==> config.mk <==
export PLATFORM = asap7
export DESIGN_NAME = multi_port_memory_bus
export DESIGN_NICKNAME = d
export VERILOG_FILES = /design/src/rtl/memory_bus_pkg.sv /design/src/rtl/bus_packet_fifo.sv /design/src/rtl/multi_port_memory_bus.sv
export SDC_FILE = /design/constraint.sdc
export NUM_CORES = 2
export LEC_CHECK = 0
export ABC_AREA = 0
export BUFFER_PORTS_ARGS = -buffer_cell BUFx2_ASAP7_75t_R
export CAP_MARGIN = 20
export CELL_PAD_IN_SITES_DETAIL_PLACEMENT = 1
export CELL_PAD_IN_SITES_GLOBAL_PLACEMENT = 1
export CORE_ASPECT_RATIO = 1.4
export CORE_MARGIN = 1.2
export CORE_UTILIZATION = 40
export CORNER = BC
export DETAILED_ROUTE_END_ITERATION = 12
export GPL_TIMING_DRIVEN = 0
export PLACE_DENSITY = 0.81
export SYNTH_ARGS = -nofsm -noshare
export SYNTH_HDL_FRONTEND = slang
export SYNTH_SLANG_ARGS = --single-unit
==> constraint.sdc <==
# times in ps, capacitances in fF
create_clock -name clk -period 320 [get_ports clk]
set_input_delay 32 -clock clk [delete_from_list [all_inputs] [get_ports clk]]
set_output_delay 32 -clock clk [all_outputs]
set_load 0.5 [all_outputs]
==> src/rtl/memory_bus_pkg.sv <==
// Shared types for the multi-port memory bus: packet layout, packet kinds,
// requester identifiers, address and payload widths.
package memory_bus_pkg;

  localparam int BUS_ID_W  = 4;
  localparam int ADDR_W    = 32;
  localparam int PAYLOAD_W = 32;

  typedef logic [BUS_ID_W-1:0]  BusID;
  typedef logic [ADDR_W-1:0]    memory_address_t;
  typedef logic [PAYLOAD_W-1:0] bus_packet_payload_t;

  typedef enum logic [1:0] {
    bus_read_data     = 2'd0,
    bus_write_data    = 2'd1,
    bus_read_response = 2'd2
  } bus_packet_type_t;

  typedef struct packed {
    bus_packet_type_t    packet_type;
    BusID                source;
    memory_address_t     address;
    bus_packet_payload_t payload;
  } BusPacket;

endpackage

==> src/rtl/bus_packet_fifo.sv <==
// Registered (non fall-through) packet FIFO used for every request and
// response buffer of the memory bus. Pushes are ignored when full and pops
// when empty; the head reads as zero while the FIFO is empty.
module bus_packet_fifo
  import memory_bus_pkg::*;
#(
  parameter int DEPTH = 4
) (
  input  logic     clk,
  input  logic     reset,
  input  logic     push,
  input  BusPacket push_packet,
  input  logic     pop,
  output BusPacket head,
  output logic     full,
  output logic     empty
);

  localparam int PTR_W = $clog2(DEPTH);

  BusPacket           storage [DEPTH];
  logic [PTR_W-1:0]   wr_ptr;
  logic [PTR_W-1:0]   rd_ptr;
  logic [PTR_W:0]     count;
  logic               do_push;
  logic               do_pop;

  assign full    = (count == (PTR_W+1)'(DEPTH));
  assign empty   = (count == '0);
  assign do_push = push && !full;
  assign do_pop  = pop && !empty;
  assign head    = empty ? '0 : storage[rd_ptr];

  // Packet storage is written only on an accepted push; contents need no reset
  // because the head is masked while the FIFO is empty.
  always_ff @(posedge clk) begin
    if (do_push) begin
      storage[wr_ptr] <= push_packet;
    end
  end

  // Pointers wrap naturally; count tracks occupancy, unchanged on push+pop.
  always_ff @(posedge clk or posedge reset) begin
    if (reset) begin
      wr_ptr <= '0;
      rd_ptr <= '0;
      count  <= '0;
    end else begin
      if (do_push) wr_ptr <= wr_ptr + PTR_W'(1);
      if (do_pop)  rd_ptr <= rd_ptr + PTR_W'(1);
      case ({do_push, do_pop})
        2'b10:   count <= count + (PTR_W+1)'(1);
        2'b01:   count <= count - (PTR_W+1)'(1);
        default: count <= count;
      endcase
    end
  end

endmodule

==> src/rtl/multi_port_memory_bus.sv <==
// N-requester memory bus: per-port request/response FIFOs, a round-robin
// arbiter with grant lock onto the memory request channel, and routing of
// memory responses by source id. Optional tracing: MEMORY_BUS_TRACE_EN.
module multi_port_memory_bus
  import memory_bus_pkg::*;
#(
  parameter int NUM_PORTS = 4,
  parameter int REQ_DEPTH = 4,
  parameter int RSP_DEPTH = 4
) (
  input  logic                 clk,
  input  logic                 reset,
  input  logic [NUM_PORTS-1:0] req_valid,
  input  BusPacket             req_packet [NUM_PORTS],
  output logic [NUM_PORTS-1:0] req_ready,
  output logic [NUM_PORTS-1:0] rsp_valid,
  output BusPacket             rsp_packet [NUM_PORTS],
  input  logic [NUM_PORTS-1:0] rsp_ready,
  output logic                 mem_req_valid,
  output BusPacket             mem_req_packet,
  input  logic                 mem_req_ready,
  input  logic                 mem_rsp_valid,
  input  BusPacket             mem_rsp_packet,
  output logic                 mem_rsp_ready,
  output logic                 err_bad_source
);

  localparam int GRANT_W = $clog2(NUM_PORTS);

  logic [NUM_PORTS-1:0] req_full, req_empty, req_pop;
  logic [NUM_PORTS-1:0] rsp_full, rsp_empty, rsp_push;
  BusPacket             req_head [NUM_PORTS];
  logic [GRANT_W-1:0]   rr_ptr, grant, hold_grant, search_grant, cand;
  logic                 hold_valid, any_pending, mem_req_fire, rsp_dest_bad;
  BusID                 rsp_dest;
  int                   idx;

  for (genvar i = 0; i < NUM_PORTS; i++) begin : g_port
    bus_packet_fifo #(.DEPTH(REQ_DEPTH)) u_req_fifo (
      .clk         (clk),
      .reset       (reset),
      .push        (req_valid[i]),
      .push_packet (req_packet[i]),
      .pop         (req_pop[i]),
      .head        (req_head[i]),
      .full        (req_full[i]),
      .empty       (req_empty[i])
    );

    bus_packet_fifo #(.DEPTH(RSP_DEPTH)) u_rsp_fifo (
      .clk         (clk),
      .reset       (reset),
      .push        (rsp_push[i]),
      .push_packet (mem_rsp_packet),
      .pop         (rsp_ready[i]),
      .head        (rsp_packet[i]),
      .full        (rsp_full[i]),
      .empty       (rsp_empty[i])
    );
  end

  assign req_ready = ~req_full & {NUM_PORTS{~reset}};
  assign rsp_valid = ~rsp_empty;
  assign rsp_dest  = mem_rsp_packet.source;

  // Round-robin search: first non-empty request FIFO starting at rr_ptr.
  always_comb begin
    search_grant = '0;
    any_pending  = 1'b0;
    idx          = 0;
    cand         = '0;
    for (int k = 0; k < NUM_PORTS; k++) begin
      idx  = (int'(rr_ptr) + k) % NUM_PORTS;
      cand = GRANT_W'(idx);
      if (!any_pending && !req_empty[cand]) begin
        any_pending  = 1'b1;
        search_grant = cand;
      end
    end
  end

  // A stalled request keeps its grant so the memory side sees a stable packet.
  always_comb begin
    grant          = hold_valid ? hold_grant : search_grant;
    mem_req_valid  = hold_valid | any_pending;
    mem_req_packet = mem_req_valid ? req_head[grant] : '0;
    mem_req_fire   = mem_req_valid & mem_req_ready;
    req_pop        = '0;
    for (int i = 0; i < NUM_PORTS; i++) begin
      if (mem_req_fire && grant == GRANT_W'(i)) req_pop[i] = 1'b1;
    end
  end

  // Grant-lock register and round-robin pointer advance on each transfer.
  always_ff @(posedge clk or posedge reset) begin
    if (reset) begin
      rr_ptr     <= '0;
      hold_valid <= 1'b0;
      hold_grant <= '0;
    end else begin
      hold_valid <= mem_req_valid & ~mem_req_ready;
      hold_grant <= grant;
      if (mem_req_fire) begin
        rr_ptr <= (grant == GRANT_W'(NUM_PORTS-1)) ? '0 : grant + GRANT_W'(1);
      end
    end
  end

  // Route responses by source; unknown sources are always accepted and dropped.
  always_comb begin
    rsp_dest_bad  = 1'b1;
    mem_rsp_ready = 1'b1;
    rsp_push      = '0;
    for (int i = 0; i < NUM_PORTS; i++) begin
      if (rsp_dest == BusID'(i)) begin
        rsp_dest_bad  = 1'b0;
        mem_rsp_ready = ~rsp_full[i];
        rsp_push[i]   = mem_rsp_valid & ~rsp_full[i];
      end
    end
  end

  // Sticky flag for a response naming a non-existent port, cleared by reset.
  always_ff @(posedge clk or posedge reset) begin
    if (reset) begin
      err_bad_source <= 1'b0;
    end else if (mem_rsp_valid && rsp_dest_bad) begin
      err_bad_source <= 1'b1;
    end
  end

`ifdef MEMORY_BUS_TRACE_EN
  // Trace memory requests, response pushes and the first bad-source event.
  always @(posedge clk) begin
    if (!reset) begin
      if (mem_req_fire)
        $display("memory_bus: req port=%0d type=%s addr=%h",
                 grant, mem_req_packet.packet_type.name(), mem_req_packet.address);
      for (int i = 0; i < NUM_PORTS; i++) begin
        if (rsp_push[i])
          $display("memory_bus: rsp port=%0d payload=%h", i, mem_rsp_packet.payload);
      end
      if (mem_rsp_valid && rsp_dest_bad && !err_bad_source)
        $display("memory_bus: bad response source %0d", rsp_dest);
    end
  end
`else
  // Tracing disabled: no simulation output is produced.
`endif

endmodule

* Word-level counts from Yosys, hierarchy flattened
Memory sizes are Yosys's and may differ from the RTL's. Cells that the tools add are included.
Word-level totals: register bits 62, bits of input ports 362, output and inout port bits 361, word-level logic and storage cells 257, bits in writable memories 2240, memories kept 8
Cells by class: add/subtract/negate cells 36, magnitude comparators 5, bitwise operators 17, equal/unequal tests 30, reductions and logical operators 63, muxes and demuxes 70
Memories:
- g_port[0].u_req_fifo.storage | words 4, width 70, read ports 1, clocked after Yosys merged registers in 0, write ports 1, RTL line bus_packet_fifo.sv:21 | BusPacket storage [DEPTH];
- g_port[0].u_rsp_fifo.storage | words 4, width 70, read ports 1, clocked after Yosys merged registers in 0, write ports 1, RTL line bus_packet_fifo.sv:21
- g_port[1].u_req_fifo.storage | words 4, width 70, read ports 1, clocked after Yosys merged registers in 0, write ports 1, RTL line bus_packet_fifo.sv:21
- g_port[1].u_rsp_fifo.storage | words 4, width 70, read ports 1, clocked after Yosys merged registers in 0, write ports 1, RTL line bus_packet_fifo.sv:21
- g_port[2].u_req_fifo.storage | words 4, width 70, read ports 1, clocked after Yosys merged registers in 0, write ports 1, RTL line bus_packet_fifo.sv:21
- g_port[2].u_rsp_fifo.storage | words 4, width 70, read ports 1, clocked after Yosys merged registers in 0, write ports 1, RTL line bus_packet_fifo.sv:21
- 2 more memories
Operators with widths (number):
- $mux 70 | 11
- $bmux 70 s2 | 1
- $pmux 3 s2 | 8
- $mux 1 | 40
- $add 2x1->2 const B | 18
- $add 3x1->3 const B | 8
- $eq 3x3->1 const B | 8
- $logic_and 1x1->1 | 24
- $logic_not 3->1 | 8
- $sub 3x1->3 const B | 8
- $logic_not 1->1 | 21
- $eq 2x2->1 const B | 10
- $eq 2x1->1 const B | 9
- $reduce_bool 2->1 | 8
- $lt 2x3->1 const B | 4
- $mux 2 | 6
- $bmux 1 s2 | 4
- $eq 4x2->1 const B | 2
- $not 4->4 | 2
- $and 1x1->1 | 6
- $not 1->1 | 6
- $add 2x2->2 const B | 2
- $and 4x4->4 | 1
- $eq 4x1->1 const B | 1
- other kinds (5) | 5

* Logic depth before layout (Yosys ltp)
depth after elaboration 19, depth in mapped cells 10, depth with buffers taken out 8

* Hierarchy
From an unflattened synthesis, not the netlist that was laid out.
Unflattened totals: cells, all modules 12546, area, all modules 1610.434 um2
By module, submodules not included:
- bus_packet_fifo at g_port[0].u_rsp_fifo ... | cells each 1505, instances 6, area an instance 193.972 um2, seq. area each 84.302 um2
- bus_packet_fifo at g_port[0].u_req_fifo ... | cells each 1504, instances 2, area an instance 192.864 um2, seq. area each 84.302 um2
- multi_port_memory_bus | cells each 508, instances 1, area an instance 60.872 um2, seq. area each 2.274 um2

* Least setup slack after synthesis
Ideal clock, no wire load.
path kind register to output, start register g_port[2].u_req_fifo.count[1], end output port mem_req_packet[38] in the netlist's numbering, stages on the path, launching flop included 10, path slack 45.3 ps, path buffers 3, data required time 288.0 ps, arrival time 242.7 ps, path through DFFASRHQNx1 NAND3x2 BUFx3 AND3x1 OA21x2 OA31x2 AND3x4 BUFx6f BUFx6f AO222x2
RTL lines:
- from (decl) | RTL line bus_packet_fifo.sv:24 | logic [PTR_W:0] count;
- from (signal assigned) | RTL line bus_packet_fifo.sv:52 | 2'b10: count <= count + (PTR_W+1)'(1);
- from (signal assigned) | RTL line bus_packet_fifo.sv:53 | 2'b01: count <= count - (PTR_W+1)'(1);
- from (signal assigned) | RTL line bus_packet_fifo.sv:54 | default: count <= count;
- to (decl) | RTL line multi_port_memory_bus.sv:20 | output BusPacket mem_req_packet,

==> impl_metrics.yaml <==
outcome:
  status: "finished with violations"
  violated_checks: "negative setup slack"
cells_and_area:
  final_common_cell: "BUFx2_ASAP7_75t_R"
  share_of_cells_above_drive_strength_1_pct: 43.63
  layout.area.seq_um2: 676.7
  areaGrowthSynthToFinish_pct: 26.56
  final_core_util_pct: 50.99
  multi_input_combinational_cell_area_um2: 726.7
  nNetsFinal: 16090
  final_area_mm2: 0.001915
  fillers: 25160
  antennaDiodeCount: 0
  commonest_cells_after_routing_fill_and_taps_aside: "4133 x BUFx2_ASAP7_75t_R, 2474 x AO21x1_ASAP7_75t_R, 2240 x DFFHQNx1_ASAP7_75t_R, 1828 x NOR2x1_ASAP7_75t_R, 885 x INVx1_ASAP7_75t_R"
clocking:
  cts_inserted_buffers: 109
  cts.htree.levels: 3
  clock_latency_late_sink_ps: 103
  maximum_number_of_buffers_from_clock_root_to_sink: 3
  clk_pin_slew_ps: 28
  clock_tree_root_driver_cell: "BUFx16f_ASAP7_75t_R"
  cts_tree: "done"
  clkSinkCount: 2302
timing:
  timing.slew.headroom_pct: 44.36
  fmax_ghz: 2.348
  worstMarginPinSlew_ps: 178.0
  finalWorstPathRequiredPeriod_ps: 425.9
  grt_setup_unrepaired: "true"
  setup_slack_ps: -105.9
  timing.setup.tns_ps: -8860
  timing_max_transition_violations_final: 0
  hold_viol_final: 0
  finalClockSkew_ps: 20.79
  final-setup-viol-count: 257
  fin_crit_sh_pct: 133.1
pwr:
  leakagePower_nw: 1194
  max-vdd-ir-drop_mv: 19.84
  power.total_w: 0.07313
  pwr_per_cell_area_mw_per_mm2: 38190
setup_path:
  reg2reg_depth: 12
  critical_path_peak_fanout: 9
  crit_start: "g_port[1].u_req_fifo.count[0]$_DFFE_PP0P_"
  timing.reg2reg.setup_slack_ps: -18
  crit_type: "flop to primary output"
  r2r-start: "g_port[0].u_req_fifo.count[1]$_DFFE_PP0P_"
  critPathCapture: "mem_req_packet[65]"
  worstSetupStartpointType: "flop"
  rr_endpoint: "g_port[0].u_req_fifo.storage[3][54]$_DFFE_PP_"
  worst-endpoint-required_ps: 288
  worstPathArrival_ps: 394
  critPathCaptureType: "primary output"
synthesis:
  synth_comb_area_leader: "compound AO/OA/AOI/OAI gates"
  yosys.cell_types.count: 43
  post_synth_xor_area_fraction_pct: 0.5946
  yosys_most_used_dff: "DFFHQNx1_ASAP7_75t_R"
  synth-compound-area-share_pct: 26.57
  synthAdderAreaFrac_pct: 0
  synth_warnings: 1
  syn-mean-instance-area_um2: 0.1274
  synthSimpleGateAreaFrac_pct: 20.54
  synth-seq-area-share_pct: 44.73
  synth.cell_area_mm2: 0.001513
  postSynthCellCount: 11870
  async_flop_share_pct: 2.693
  synth-seq-cells: 2302
placement:
  place.port_buffers: 722
  place.detailed.hpwl_mm: 35.90
  placedInstanceArea_mm2: 0.001592
  gp_congestion: 0.6208
  preCtsSetupSlack_ps: -16.23
hold_path:
  hold_start: "mem_rsp_packet[23]"
  timing.hold.worst.class: "input pin to flop"
grt:
  grt_util_all_layers_pct: 16.19
  via_count_of_the_first_global_routing_pass: 122100
  wire_length_of_the_first_global_routing_pass_mm: 80.52
  globalRouteOverflowTotal: 0
  maximum_number_of_pins_on_one_net_before_global_route_repair: 34
route:
  dr_wl_cell_um: 3.733
  route.antenna.remaining_nets: 0
  via_per_inst: 8.154
  drc_errors: 0
  number_of_drc_violations_after_detailed_routing_iteration_0: 2908
  drt_pre_antenna_iters: 5
  drt_wl_total_mm: 62.08
  num_vias: 135600
job:
  timing.max_cap.violations: 0
die:
  floorplan.io_pins: 723
  rows: 268
  y_dimension_of_the_die_um: 75.17
  die_area_mm2: 0.004087
  coreArea_mm2: 0.003755
  die_width_um: 54.38
  initial_utilization_pct: 40.29
-- flip-flops by register name, indices dropped and copies added, names as in the netlist --
signal                     flops
g_port.u_req_fifo.storage   1120
g_port.u_rsp_fifo.storage   1120
g_port.u_req_fifo.count       12
g_port.u_rsp_fifo.count       12
g_port.u_req_fifo.rd_ptr       8
g_port.u_req_fifo.wr_ptr       8
g_port.u_rsp_fifo.rd_ptr       8
g_port.u_rsp_fifo.wr_ptr       8
hold_grant                     2
rr_ptr                         2
err_bad_source                 1
hold_valid                     1
-- metrics by stage --
step                      std cells  hold slack (ps)
after CTS                     16530           -52.12
after floorplan               11940            26.03
after global placement        13460            34.40
after global routing          16630           0.1961
after detailed placement      13470            34.48
final                         16630            5.939
-- Yosys cell counts, types with 2 or more instances --
master	count	area [um2]
AND3x4_ASAP7_75t_R	3	0.6124
AO21x1_ASAP7_75t_R	2475	216.5
BUFx2_ASAP7_75t_R	999	72.83
OR5x1_ASAP7_75t_R	2	0.2333
AO221x1_ASAP7_75t_R	3	0.4374
DFFASRHQNx1_ASAP7_75t_R	62	23.50
BUFx3_ASAP7_75t_R	12	1.050
NOR2x1_ASAP7_75t_R	1829	160.0
AND5x1_ASAP7_75t_R	3	0.3499
BUFx4f_ASAP7_75t_R	3	0.3499
AND3x1_ASAP7_75t_R	167	14.61
AND4x1_ASAP7_75t_R	8	0.8165
AOI21x1_ASAP7_75t_R	3	0.3499
BUFx6f_ASAP7_75t_R	6	0.8748
AND2x2_ASAP7_75t_R	314	27.47
OA33x2_ASAP7_75t_R	4	0.5832
NAND3x1_ASAP7_75t_R	5	0.8019
DFFHQNx1_ASAP7_75t_R	2240	653.2
XNOR2x2_ASAP7_75t_R	54	8.661
AO32x1_ASAP7_75t_R	76	8.865
AND3x2_ASAP7_75t_R	5	0.5103
OR3x1_ASAP7_75t_R	20	1.750
OR4x1_ASAP7_75t_R	3	0.3062
AOI211x1_ASAP7_75t_R	2	0.3499
AO222x2_ASAP7_75t_R	70	12.25
OAI21x1_ASAP7_75t_R	287	33.48
OA211x2_ASAP7_75t_R	842	98.21
OA21x2_ASAP7_75t_R	297	30.31
OR2x2_ASAP7_75t_R	296	25.89
NOR2x2_ASAP7_75t_R	2	0.2916
INVx1_ASAP7_75t_R	897	39.23
NAND2x1_ASAP7_75t_R	874	76.46
-- how the worst min path moves through the flow --
stage,to,depth (start not counted)
after floorplan,hold_valid$_DFF_PP0_,1
after global placement,g_port[1].u_rsp_fifo.storage[3][64]$_DFFE_PP_,1
after detailed placement,g_port[1].u_rsp_fifo.storage[3][64]$_DFFE_PP_,1
after CTS,g_port[2].u_rsp_fifo.storage[2][4]$_DFFE_PP_,2
after global routing,g_port[3].u_rsp_fifo.storage[0][21]$_DFFE_PP_,5
final,g_port[3].u_rsp_fifo.storage[0][23]$_DFFE_PP_,5
-- per-layer routing --
| metal | wire [um] | up-vias | track usage [%] |
|---|---|---|---|
| M3 | 32090 | 12320 | 36.40 |
| M5 | 4616 | 80 | 6.391 |
| M2 | 16690 | 74140 | 30.02 |
| M6 | 80 | 32 | 0.004522 |
| M7 | 140 | - | 0.04833 |
| M4 | 8464 | 2051 | 5.549 |
| M1 | - | 46980 | - |
-- power by group --
part	switching [W]	internal, W	leakage, nW
combinational	0.0183	0.0203	784
sequential	0.00423	0.0203	345
clock	0.00419	0.00576	64.8
total	0.0268	0.0464	1190
-- worst max-delay path: stages (launching register included) --
cell and delay, ps:
DFFASRHQNx1_ASAP7_75t_R 47, BUFx6f_ASAP7_75t_R 18, AND3x4_ASAP7_75t_R 24, AO21x1_ASAP7_75t_R 16
AO21x1_ASAP7_75t_R 15, AO221x2_ASAP7_75t_R 32, INVx4_ASAP7_75t_R 9, AND3x4_ASAP7_75t_R 24
BUFx12f_ASAP7_75t_R 17, BUFx6f_ASAP7_75t_R 21, AO222x2_ASAP7_75t_R 32, BUFx3_ASAP7_75t_R 15
-- layout make-up --
| type | count | area share [%] |
|---|---|---|
| clock inverters | 26 | 0.2627 |
| plain buffers | 1006 | 4.671 |
| inverters | 898 | 2.071 |
| tie cells | 62 | 0.1416 |
| multi-input cells | 7654 | 37.95 |
| well taps | 806 | 1.228 |
| repair buffers | 3698 | 15.17 |
| clock buffers | 178 | 3.162 |
| flip-flops and latches | 2302 | 35.34 |
-- logic make-up (layout without fill, tap and decap cells) --
| group | after synthesis | in the layout |
|---|---|---|
| other | 1 | 62 |
| AOI/OAI and AO/OA | 4063 | 4064 |
| buffers and inverters | 1918 | 5806 |
| xor gates and xnor gates | 56 | 56 |
| and+or+nand+nor | 3534 | 3534 |
| DFF | 2302 | 2302 |
-- what timing repair did --
action,in CTS,in global routing
hold endpoints to repair,2296,123
resized for setup,630,469
gates cloned,44,24
hold buffers,2757,40
endpoints found under the setup margin,356,366
pin swaps,148,258
setup buffers,61,60
(Power assumes the default switching activity.)
